`config.mk`:
```
export PLATFORM = ihp-sg13g2
export DESIGN_NAME = pc_gen_ras
export DESIGN_NICKNAME = d
export VERILOG_FILES = /design/src/rtl/pc_pkg.sv /design/src/rtl/ras_stack.sv /design/src/rtl/pc_gen_ras.sv
export SDC_FILE = /design/constraint.sdc
export NUM_CORES = 1
export LEC_CHECK = 0
export ABC_AREA = 0
export BUFFER_PORTS_ARGS = -buffer_cell sg13g2_buf_2
export CORE_MARGIN = 35
export CORE_UTILIZATION = 57
export CTS_BUF_LIST = sg13g2_buf_4
export DETAILED_ROUTE_END_ITERATION = 16
export GPL_ROUTABILITY_DRIVEN = 0
export PLACE_DENSITY = 0.82
export RECOVER_POWER = 100
export SETUP_SLACK_MARGIN = 0.05
export SYNTH_ARGS = -nofsm -noshare
export SYNTH_HDL_FRONTEND = slang
export SYNTH_HIERARCHICAL = 1
export SYNTH_SLANG_ARGS = --single-unit
```
`constraint.sdc`:
```
create_clock -name clk -period 2.05 [get_ports clk]
set_clock_uncertainty 0.05 [all_clocks]
set_input_delay 0 -clock clk [delete_from_list [all_inputs] [get_ports clk]]
set_output_delay 0 -clock clk [all_outputs]
set_load 0.005 [all_outputs]
```
`src/rtl/pc_pkg.sv`:
```
`default_nettype none
// +------------------------------------------------------------------------+
// | pc_pkg : shared next-PC select encoding and link-register constants   |
// | Revision: 1.0                                                          |
// +------------------------------------------------------------------------+
package pc_pkg;

  typedef enum logic [2:0] {
    PC_SEL_TRAP   = 3'd0,
    PC_SEL_JALR   = 3'd1,
    PC_SEL_JAL    = 3'd2,
    PC_SEL_BRANCH = 3'd3,
    PC_SEL_SEQ    = 3'd4
  } pc_sel_e;

  localparam int PC_STEP = 4;

  // Link registers recognised by the decoder when classifying calls/returns
  localparam logic [4:0] RA_X1 = 5'd1;
  localparam logic [4:0] RA_X5 = 5'd5;

endpackage
`default_nettype wire

```
`src/rtl/ras_stack.sv`:
```
`default_nettype none
// +------------------------------------------------------------------------+
// | ras_stack : circular return-address stack with push/pop/swap/flush    |
// | Revision: 1.0                                                          |
// +------------------------------------------------------------------------+
module ras_stack #(
  parameter int XLEN      = 32,
  parameter int RAS_DEPTH = 8,
  parameter int RAS_PTR_W = $clog2(RAS_DEPTH)
) (
  input  logic            clk,
  input  logic            reset,
  input  logic            push,
  input  logic            pop,
  input  logic            flush,
  input  logic [XLEN-1:0] push_addr,
  output logic [XLEN-1:0] top,
  output logic            valid,
  output logic            underflow
);

  localparam logic [RAS_PTR_W:0] c_full = (RAS_PTR_W+1)'(RAS_DEPTH);

  logic [XLEN-1:0]      r_entries [RAS_DEPTH];
  logic [RAS_PTR_W-1:0] r_ptr;
  logic [RAS_PTR_W:0]   r_count;
  logic                 r_underflow;
  logic [RAS_PTR_W-1:0] w_top_idx;
  logic                 w_empty;

  assign w_top_idx = r_ptr - RAS_PTR_W'(1);
  assign w_empty   = (r_count == '0);

  always_ff @(posedge clk) begin
    if (reset) begin
      r_ptr       <= '0;
      r_count     <= '0;
      r_underflow <= 1'b0;
    end else begin
      r_underflow <= 1'b0;
      if (flush) begin
        r_count <= '0;
      end else if (push && pop && !w_empty) begin
        r_entries[w_top_idx] <= push_addr;
      end else if (push) begin
        // Full stack silently overwrites the oldest slot; pop here means empty
        r_entries[r_ptr] <= push_addr;
        r_ptr            <= r_ptr + RAS_PTR_W'(1);
        if (r_count != c_full)
          r_count <= r_count + (RAS_PTR_W+1)'(1);
        r_underflow <= pop;
      end else if (pop) begin
        if (w_empty) begin
          r_underflow <= 1'b1;
        end else begin
          r_ptr   <= w_top_idx;
          r_count <= r_count - (RAS_PTR_W+1)'(1);
        end
      end
    end
  end

  assign top       = w_empty ? '0 : r_entries[w_top_idx];
  assign valid     = !w_empty;
  assign underflow = r_underflow;

endmodule
`default_nettype wire

```
`src/rtl/pc_gen_ras.sv`:
```
`default_nettype none
// +------------------------------------------------------------------------+
// | pc_gen_ras : IF-stage next-PC generator with integrated return stack  |
// | Optional: PC_MISALIGN_CHECK_EN adds misaligned_fault output            |
// | Revision: 1.0                                                          |
// +------------------------------------------------------------------------+
module pc_gen_ras
  import pc_pkg::*;
#(
  parameter int              XLEN         = 32,
  parameter logic [XLEN-1:0] RESET_VECTOR = '0,
  parameter int              RAS_DEPTH    = 8
) (
  input  logic            clk,
  input  logic            reset,
  input  logic            pc_write,
  input  logic            trap_valid,
  input  logic [XLEN-1:0] trap_target,
  input  logic            jalr,
  input  logic [XLEN-1:0] jalr_target,
  input  logic            jal,
  input  logic [XLEN-1:0] jal_target,
  input  logic            branch_taken,
  input  logic [XLEN-1:0] branch_target,
  input  logic            ras_push,
  input  logic            ras_pop,
  input  logic [XLEN-1:0] ras_push_addr,
  input  logic            ras_flush,
  output logic [XLEN-1:0] pc,
  output logic [XLEN-1:0] pc_plus4,
  output logic [XLEN-1:0] ras_top,
  output logic            ras_valid,
  output logic            ras_underflow
`ifdef PC_MISALIGN_CHECK_EN
  ,
  output logic            misaligned_fault
`endif
);

  localparam int RAS_PTR_W = $clog2(RAS_DEPTH);

  logic [XLEN-1:0] r_pc;
  logic [XLEN-1:0] w_pc_plus4;
  logic [XLEN-1:0] w_next_pc;
  pc_sel_e         w_sel;
  logic            w_misaligned;

  assign w_pc_plus4 = r_pc + XLEN'(PC_STEP);

  always_comb begin
    w_sel = PC_SEL_SEQ;
    if (trap_valid)        w_sel = PC_SEL_TRAP;
    else if (jalr)         w_sel = PC_SEL_JALR;
    else if (jal)          w_sel = PC_SEL_JAL;
    else if (branch_taken) w_sel = PC_SEL_BRANCH;
  end

  always_comb begin
    case (w_sel)
      PC_SEL_TRAP:   w_next_pc = trap_target;
      PC_SEL_JALR:   w_next_pc = {jalr_target[XLEN-1:1], 1'b0};
      PC_SEL_JAL:    w_next_pc = jal_target;
      PC_SEL_BRANCH: w_next_pc = branch_target;
      default:       w_next_pc = w_pc_plus4;
    endcase
  end

`ifdef PC_MISALIGN_CHECK_EN
  logic r_misaligned_fault;

  // Only an accepted non-trap redirect can fault; a stalled one is dropped anyway
  assign w_misaligned = pc_write && w_next_pc[1] &&
                        (w_sel == PC_SEL_JALR || w_sel == PC_SEL_JAL ||
                         w_sel == PC_SEL_BRANCH);

  always_ff @(posedge clk) begin
    if (reset) r_misaligned_fault <= 1'b0;
    else       r_misaligned_fault <= w_misaligned;
  end

  assign misaligned_fault = r_misaligned_fault;
`else
  assign w_misaligned = 1'b0;
`endif

  // Trap redirects bypass the stall
  always_ff @(posedge clk) begin
    if (reset)
      r_pc <= RESET_VECTOR;
    else if (w_sel == PC_SEL_TRAP)
      r_pc <= w_next_pc;
    else if (pc_write && !w_misaligned)
      r_pc <= w_next_pc;
  end

  assign pc       = r_pc;
  assign pc_plus4 = w_pc_plus4;

  ras_stack #(
    .XLEN      (XLEN),
    .RAS_DEPTH (RAS_DEPTH),
    .RAS_PTR_W (RAS_PTR_W)
  ) u_ras (
    .clk       (clk),
    .reset     (reset),
    .push      (ras_push),
    .pop       (ras_pop),
    .flush     (ras_flush),
    .push_addr (ras_push_addr),
    .top       (ras_top),
    .valid     (ras_valid),
    .underflow (ras_underflow)
  );

endmodule
`default_nettype wire

```
# == Yosys cells after proc, flatten, opt, wreduce, memory -nomap -nowiden ==
# Memories as Yosys holds them, arrays and structs flattened.
# Index checks and enable logic that the tools add are counted.
# word_totals
ff_bits,40
n_memories,1
ram_bits,256
word_cells,60
input_bits,170
# mem_list
memory,words,word_bits,read_ports,rd_clocked_by_memory_dff,wr,line_no,rtl
u_ras.r_entries,8,32,1,0,1,ras_stack.sv:24,logic [XLEN-1:0] r_entries [RAS_DEPTH];
# classes
eq_ne,6
n_reduce_logical,12
bitwise_logic,2
add_sub_neg,5
n_mux,30
# op_table
op,n
32-bit two-way mux,4
32-bit case mux with 4 select lines,1
"32-bit by 3-bit adder with 32-bit output, second input constant",1
32-bit OR reduction,1
3-bit two-way mux,8
4-bit two-way mux,4
1-bit two-way mux,13
4-bit AND reduction,2
"3-bit by 2-bit equality test with 1-bit output, second input constant",2
"4-bit by 1-bit adder with 4-bit output, second input constant",1
4-bit zero test,1
"4-bit inequality test, second input constant",1
2-bit nonzero test,2
"4-bit by 1-bit subtractor with 4-bit output, second input constant",1
"3-bit by 1-bit adder with 3-bit output, second input constant",1
"3-bit by 1-bit equality test with 1-bit output, second input constant",1
3-bit zero test,1
3-bit OR reduction,1
"3-bit by 1-bit subtractor with 3-bit output, second input constant",1
1-bit logical AND,2
"2-bit by 1-bit inequality test with 1-bit output, second input constant",1
"2-bit inequality test, second input constant",1
1-bit inverter,2
2-bit OR reduction,1
1-bit zero test,1

# == Logic depth before layout (Yosys ltp) ==
# Gate-level depths: netlist (run 1).
# logic_depth
depth_word,9
depth_mapped,9

# == Modules after synthesis ==
# The synthesis (run 1) kept the hierarchy.
# by_module_without_submodules
module,instances,area_per_inst_um2,cells_per_inst
ras_stack,1,22903.0,872
pc_gen_ras,1,5950.8,465

# == Worst setup path after synthesis (run 1) ==
# No wires, ideal clock.
# synth_path
path_kind,register to register
from,"register r_pc[3], in the netlist pc[3]"
to,"register r_pc[31], in the netlist pc[31]"
n_path_buf,3
slack_ps,607
setup_time_ps,119
path_stages_with_launch,9
arrival_time_ps,1274
synth_period_minus_slack_ps,1443
cell_sequence,dfrbpq_1 buf_8 and4_1 buf_1 nand4_1 buf_2 nor4_1 mux2_1 a21o_1
# synth_via
elab_chain_cells,4
# synth_rtl
item,line_no,rtl
start: declaration,pc_gen_ras.sv:42,logic [XLEN-1:0] r_pc;
start signal: assignment,pc_gen_ras.sv:91,r_pc <= w_next_pc;
start signal: assignment,pc_gen_ras.sv:93,r_pc <= w_next_pc;
32-bit by 3-bit adder with 32-bit output (*),pc_gen_ras.sv:48,assign w_pc_plus4 = r_pc + XLEN'(PC_STEP);
32-bit case mux with 4 select lines (*),pc_gen_ras.sv:59,case (w_sel)
32-bit two-way mux,pc_gen_ras.sv:92,else if (pc_write && !w_misaligned)
32-bit two-way mux (*),pc_gen_ras.sv:90,else if (w_sel == PC_SEL_TRAP)
# Every way passes the cells marked *; elsewhere a longest branch is shown, timed or not. The select of a mux whose other input is x is not followed.
# A chain may end at the register's enable or synchronous reset.

# == Worst setup path in the final report (run 1) ==
# layout_path
from,input jal
to,"register r_pc[2], in the netlist pc[2]"
# layout_via
elab_chain_cells,7
word_cells_on_any_way,11
# layout_rtl
item,line_no,rtl
start: declaration,pc_gen_ras.sv:21,"input logic jal,"
3-bit two-way mux (*),pc_gen_ras.sv:54,else if (jal) w_sel = PC_SEL_JAL;
3-bit two-way mux (*),pc_gen_ras.sv:53,else if (jalr) w_sel = PC_SEL_JALR;
3-bit two-way mux (*),pc_gen_ras.sv:52,if (trap_valid) w_sel = PC_SEL_TRAP;
"3-bit by 2-bit equality test with 1-bit output, or another cell as far along",pc_gen_ras.sv:59,
32-bit case mux with 4 select lines,pc_gen_ras.sv:59,
32-bit two-way mux,pc_gen_ras.sv:92,
32-bit two-way mux,pc_gen_ras.sv:90,
# Marked as above.

==> impl_results.md, run 1 <==
- Core footprint: 0.04925 mm^2
- Vias: 13.13k
- Crit path time final: roughly 2.0 ns
- Area Overhead vs Synth: 24.23%
- Ports: 268
- Metal4 wire len: 3601 um
- Inserted Clock Buffers: 59
- Via-to-Cell Ratio: 6.218
- Ratio of cells with drive above 1 in the final layout: roughly 14%
- WP data required: 2.29 ns
- Top cell type's share of synthesized area: 50.26%
- CTS tree: built
- Clk sinks: 296
- VDD IR-drop max: around 4.5 mV
- Final period util: between 90 and 100%
- Status: finished clean
- Total wire length: 70760 um
- DR pass1 iterations: 5
- Yosys reg bits: 296
- CP most frequent cell: buf_1
- Final Instance Area: 0.03585 mm^2
- Final nets: 2245
- Fillers: 2061
- Die Area: 0.08702 mm^2
- Slew Limit Fails: 0
- Max-fanout violation count: 0
- Static Leakage: 1081 nW
- Taps Inserted: 0
- Final setup TNS: 0 ns
- CP arrival: 2.24 ns
- DP Cell Count: approximately 1.9k
- Max Fclk: 499.0 MHz
- PD cells: 401.3 mW/mm^2
- # Max-Cap Violations: 0
- Initial cell density of the core: 58.59%
- Post-layout util: 72.78%
- 1st-iter DRT viols: ~1.0k
- Setup-failing EPs final: 0
- Routed len/inst: approximately 34 um
- Finished Layout Cells: 2111
- Worst-path cell chain: buf_1, nor3_2, and2_1, buf_1, buf_1, a22oi_1, dlygate4sd3_1, a221oi_1, dlygate4sd3_1
- Worst relative slew slack: 79.19%
- Setup crit start kind: primary input
- Top FF cell, synth: dfrbpq_1
- Worst-Margin Slew: approximately 0.52 ns
- Pin count of the biggest net entering global routing: 9
- Register clock-pin slew on the reported worst setup and hold paths: 0.05 ns
- Area contributors post-synth: dfrbpq_1 50%, mux2_1 17%, mux4_1 8.2%, nand2_1 2.9%, a221oi_1 2.1%
- Kind of end point of the critical path: flop
- Slowest CP cell: dlygate4sd3_1
- Placed cell areas: 0.03286 mm^2
- Clock root cell: buf_4
- Library cells used by synthesis: 35
- All-Layer GR Usage: 10.26%
- H-tree depth: 3
- Wl on Metal2: 34570 um
- Mapped cell area: 0.02885 mm^2
- Antenna violations before repair: 0
- First-pass GRT wire length: 102500 um
- Synth area leader: dfrbpq_1
- Register area share after synthesis: 50.26%
- Biggest cell delay along the critical path: 0.42 ns
- DR top layer: Metal5
- Congestion Overflow GR: 0
- Syn_area_per_cell: 21.58 um^2
- Clock latency on the worst-skew pair: 0.41 ns
- CTS max path bufs: 3
- Drt drc: 0
- Die H: 295.0 um
- RSZ-0062 raised after global routing: true
- Final Hold Viols: 0
- YS warnings: 4
- Routed wl Metal3: 32540 um
- Die width: 295.0 um
- Worst min-delay path class: in -> reg
- Crit path kind: in -> reg
- Vias in the first global route: 13.27k
- ANT nets after route: 0
- Row cnt: 58
- PortBufs: 266
- Crit path max fanout: 8
- Diodes inserted: 0
- Post-synthesis instance total: 1337
- Final HPWL DP: roughly 54000 um
cell type report:
| cell class | instances | area [um^2] | share of cell area, % |
|---|---|---|---|
| clock buffers | 65 | 943.5 | 2.632 |
| inverters | 29 | 170.6 | 0.4758 |
| flip-flops and latches | 296 | 14500 | 40.45 |
| repair buffers | 533 | 5389 | 15.03 |
| clock inverters | 32 | 194.1 | 0.5416 |
| tie cells | 296 | 2148 | 5.993 |
| multi-input cells | 860 | 12500 | 34.87 |
sequential cells by signal, indices dropped and copies added, names as in the netlist:
signal,flops
u_ras/r_entries,256
pc,32
u_ras/underflow,1
u_ras/r_ptr,3
u_ras/r_count,4
layer usage:
| metal | global-route usage, % | vias up |
|---|---|---|
| Metal1 | - | 6354 |
| Metal3 | 16.59 | 535 |
| Metal2 | 24.98 | 6232 |
| Metal4 | 0.3245 | 6 |
| Metal5 | 0 | - |
synthesized netlist by cell type, types with 16 or more instances:
| cell type | count |
|---|---|
| buf_1 | 80 |
| o21ai_1 | 37 |
| nor3_1 | 16 |
| nand3_1 | 43 |
| and2_1 | 18 |
| nor2_1 | 30 |
| buf_8 | 23 |
| buf_2 | 27 |
| nand4_1 | 28 |
| a221oi_1 | 41 |
| mux4_1 | 62 |
| xnor2_1 | 28 |
| a21oi_1 | 54 |
| nand2b_1 | 20 |
| dfrbpq_1 | 296 |
| nand2_1 | 115 |
| inv_1 | 28 |
| mux2_1 | 266 |
| and3_1 | 18 |
| buf_4 | 20 |
where the power goes:
group / internal, mW / total (mW) / switching [mW]
clock: 1.22 / 2.65 / 1.43
sequential: 9.16 / 9.56 / 0.404
combinational: 1.30 / 2.17 / 0.874
path summary, 6_finish.rpt:
path                                                 startpoint                                to  slack, ns  cells past startpoint
worst min register to register  u_ras/r_entries[3][6]$_DFFE_PP_   u_ras/r_entries[3][6]$_DFFE_PP_       0.27                      1
worst max-delay path                                        jal                pc[2]$_SDFFE_PP0P_       0.05                      9
worst max register to register    u_ras/r_count[1]$_SDFFE_PP0P_  u_ras/r_entries[7][14]$_DFFE_PP_       0.12                      8
worst min-delay path                             jal_target[27]               pc[27]$_SDFFE_PP0P_       0.04                      5
through the flow:
step	hold WS [ns]	power, mW	setup WS (ns)
after global routing	0.01316	14.85	-0.002361
after CTS	0.0008059	14.38	0.05615
after detailed placement	0.1694	11.63	0.09185
after global placement	0.1570	11.54	0.1676
after floorplan	0.05186	10.97	0.6069
final	0.04142	14.39	0.04583
layout by cell type, fill, tap and decap left out, types with 2 or more instances in the layout:
cell	netlist	layout
tiehi	2	296
nor2_1	30	31
buf_1	80	201
or4_1	6	6
inv_2	0	8
xor2_1	5	5
dfrbpq_1	296	296
nor4_1	10	10
nor3_2	3	2
nor2b_1	8	8
a21oi_1	54	54
mux2_1	266	266
a22oi_1	15	15
nor3_1	16	17
nand3b_1	7	7
or3_1	3	3
dlygate4sd3_1	0	115
mux4_1	62	62
and4_1	6	6
a221oi_1	41	41
nand2_1	115	115
xnor2_1	28	28
and2_1	18	18
buf_8	23	2
nand4_1	28	28
or2_1	3	3
inv_1	28	51
buf_4	20	75
o21ai_1	37	37
a21o_1	15	15
buf_2	27	205
and3_1	18	18
nand2b_1	20	20
nand3_1	43	43
cell families after synthesis:
kind of cell           count (synthesis)  synth area share [%]
AND/OR/NAND/NOR                      337                 10.63
other                                  2               0.05031
multiplexers                         328                 24.91
AO/OA/AOI/OAI                        162                 6.148
XOR/XNOR                              33                 1.660
flip-flops                           296                 50.26
buffers and inverters                179                 6.339
critical path, delay by kind of cell:
kind | cells | cell delay (ns)
AO/OA/AOI/OAI | 2 | 0.23
buffers and inverters | 5 | 1.36
AND/OR/NAND/NOR | 2 | 0.66
timing repair:
action	CTS	global route
setup buffers	10	5
hold endpoints to repair	296	1
gates resized for setup	13	18
pin swaps	5	4
setup endpoints to repair	24	70
hold buffers	114	1
gates cloned	0	0
(Power assumes the default switching activity.)
==> run 2: changes to the inputs <==
--- a/config.mk
+++ b/config.mk
@@ -8,13 +8,14 @@
 export ABC_AREA = 0
 export BUFFER_PORTS_ARGS = -buffer_cell sg13g2_buf_2
 export CORE_MARGIN = 35
-export CORE_UTILIZATION = 57
+export CORE_UTILIZATION = 59
 export CTS_BUF_LIST = sg13g2_buf_4
 export DETAILED_ROUTE_END_ITERATION = 16
 export GPL_ROUTABILITY_DRIVEN = 0
-export PLACE_DENSITY = 0.82
+export PLACE_DENSITY = 0.84
 export RECOVER_POWER = 100
 export SETUP_SLACK_MARGIN = 0.05
+export SLEW_MARGIN = 10
 export SYNTH_ARGS = -nofsm -noshare
 export SYNTH_HDL_FRONTEND = slang
 export SYNTH_HIERARCHICAL = 1
==> run 2 against run 1 <==
- power about the same
- hold slack lost 0.021 ns
- routed wire length down 1.8%
- die area decreased by 2.6%
- non-clock buffer count fell by 9
- critical path type unchanged
- largest cell class unchanged
- largest power group unchanged
==> impl_results.md, run 2 (synthesis gave the netlist of run 1 again) <==
- Status: finished clean (unchanged)
- All-Layer GR Usage: 10.18% (was 10.26%)
- Ports: 268 (unchanged)
- 1st-iter DRT viols: 1040 (was 1024)
- First-pass GRT wire length: 100800 um (was 102500 um)
- Worst min-delay path class: in -> reg (unchanged)
- Static Leakage: 989.5 nW (was 1081 nW)
- Area Overhead vs Synth: 24.35% (was 24.23%)
- VDD IR-drop max: 3.448 mV (was 4.547 mV)
- Clock latency on the worst-skew pair: 0.43 ns (was 0.41 ns)
- Register clock-pin slew on the reported worst setup and hold paths: 0.04 ns (was 0.05 ns)
- Beginning of the critical path: jalr (was jal)
- Crit path time final: 1.975 ns (was 2.004 ns)
- Worst-path cell chain: buf_2, nor3_1, and2_1, buf_1, buf_1, a22oi_1, dlygate4sd3_1, a221oi_1, dlygate4sd3_1 (was buf_1, nor3_2, and2_1, buf_1, buf_1, a22oi_1, dlygate4sd3_1, a221oi_1, dlygate4sd3_1)
- WP data required: 2.31 ns (was 2.29 ns)
- Die Area: 0.08477 mm^2 (was 0.08702 mm^2)
- Biggest cell delay along the critical path: 0.42 ns (about the same)
- Final period util: 96.33% (was 97.76%)
- Inserted Clock Buffers: 60 (was 59)
- Launch point of the worst reg-to-reg path: u_ras/r_count[1]$_SDFFE_PP0P_ (unchanged)
- CTS max path bufs: 3 (unchanged)
- Largest reg by FF count: u_ras/r_entries (unchanged)
- Core footprint: 0.04757 mm^2 (was 0.04925 mm^2)
- Most frequent cells in the layout: 296 x dfrbpq_1, 296 x tiehi, 266 x mux2_1 (unchanged)
- Final HPWL DP: 52600 um (was 53670 um)
- Die H: 291.1 um (was 295.0 um)
- Via-to-Cell Ratio: 6.148 (was 6.218)
- Max Fclk: 506.4 MHz (was 499.0 MHz)
- CP arrival: 2.23 ns (was 2.24 ns)
- Final Hold Viols: 0 (unchanged)
- Setup crit start kind: primary input (unchanged)
- Antenna violations before repair: 0 (unchanged)
- Final nets: 2237 (was 2245)
- DP Worst Slack: 0.1589 ns (was 0.09185 ns)
- Die width: 291.1 um (was 295.0 um)
- H-tree depth: 3 (unchanged)
- Bufs and invs on worst path: 5 (unchanged)
- Worst relative slew slack: 82.35% (was 79.19%)
- Metal3 global-route usage: 16.76% (was 16.59%)
- Congestion Overflow GR: 0 (unchanged)
- RSZ-0062 raised after global routing: true (unchanged)
- Slew Limit Fails: 0 (unchanged)
- Final worst setup slack: 0.07519 ns (was 0.04583 ns)
- DR pass1 iterations: 5 (unchanged)
- Largest register FFs: 256 (unchanged)
- GR Util Metal2: 24.42% (was 24.98%)
- Initial cell density of the core: 60.65% (was 58.59%)
- Post-layout util: 75.42% (was 72.78%)
- Diodes inserted: 0 (unchanged)
- Total wire length: 69490 um (was 70760 um)
- Max-fanout violation count: 0 (unchanged)
- Clock root cell: buf_4 (unchanged)
- Fillers: 1881 (was 2061)
- PortBufs: 266 (unchanged)
- Vias in the first global route: 13.06k (was 13.27k)
- Routed len/inst: 33.03 um (was 33.52 um)
- Drt drc: 0 (unchanged)
- Kind of end point of the critical path: flop (unchanged)
- Crit path kind: in -> reg (unchanged)
- Ratio of cells with drive above 1 in the final layout: 16.87% (was 14.02%)
- Hold WS: 0.02035 ns (was 0.04142 ns)
- Row cnt: 57 (was 58)
- Worst-Margin Slew: 0.4425 ns (was 0.5219 ns)
- Vias: 12.94k (was 13.13k)
- Hold path cells: 5 (unchanged)
- Crit path max fanout: 8 (unchanged)
- Setup-failing EPs final: 0 (unchanged)
- Busiest grt layer: Metal2 (unchanged)
- Slowest CP cell: dlygate4sd3_1 (unchanged)
- CTS tree: built (unchanged)
- Min-delay src: jal_target[14] (was jal_target[27])
- Taps Inserted: 0 (unchanged)
- Crit-path leading delay family: buffers and inverters (unchanged)
- Levels on crit path: 9 (unchanged)
- GR Util Metal4: 0.2932% (was 0.3245%)
- R2R depth: 7 (was 8)
- Pin count of the biggest net entering global routing: 9 (unchanged)
- ANT nets after route: 0 (unchanged)
- Clk sinks: 296 (unchanged)
- # Max-Cap Violations: 0 (unchanged)
- PD cells: 400.8 mW/mm^2 (was 401.3 mW/mm^2)
[run 2: path summary, 6_finish.rpt]
| kind | endpoint | slack [ns] |
|---|---|---|
| worst min register to register | u_ras/r_entries[2][17]$_DFFE_PP_ | 0.27 |
| worst max-delay path | pc[2]$_SDFFE_PP0P_ | 0.08 |
| worst max register to register | u_ras/r_entries[6][9]$_DFFE_PP_ | 0.15 |
| worst min-delay path | pc[14]$_SDFFE_PP0P_ | 0.02 |
[run 2: stage by stage]
step / setup TNS [ns] / instances / cell area [um^2] / power, mW
after floorplan: 0 / 1631 / 30990 / 10.97
after global placement: 0 / 1878 / 32840 / 11.52
after detailed placement: 0 / 1878 / 32840 / 11.62
after CTS: 0 / 2084 / 35770 / 14.34
after global routing: -0.02155 / 2104 / 35880 / 14.83
final: 0 / 2104 / 35880 / 14.38
[run 2: final cells by class]
class                      count  area [um^2]  area share, %
sequential                   296        14500          40.41
clock inverter                34        214.1         0.5967
tie                          296         2148          5.987
timing repair buffer         524         5394          15.03
clock buffer                  65        943.5          2.630
inverter                      29        157.9         0.4399
multi-input combinational    860        12520          34.90
[run 2: timing repair]
item,4_1_cts,5_1_grt
pin swaps,0,8
endpoints found under the setup margin,13,69
hold buffers,107,1
resized for setup,6,14
setup buffers,0,19
hold endpoints to repair,296,1
[run 2: report_power, final]
group          total [mW]  internal [mW]  switching (mW)
Clock                2.66           1.23            1.43
Combinational        2.17           1.29           0.878
Sequential           9.55           9.16           0.394
[run 2: layer usage]
metal,up-vias,wire length (um)
Metal5,-,100
Metal1,6345,-
Metal4,16,3304
Metal3,546,31660
Metal2,6029,34420
[run 2: tightest hold or removal path, delay by kind of cell]
family / cells / cell delay [ns]
compound gates: 3 / 0.33
buf+inv: 1 / 0.06
simple gates: 1 / 0.07
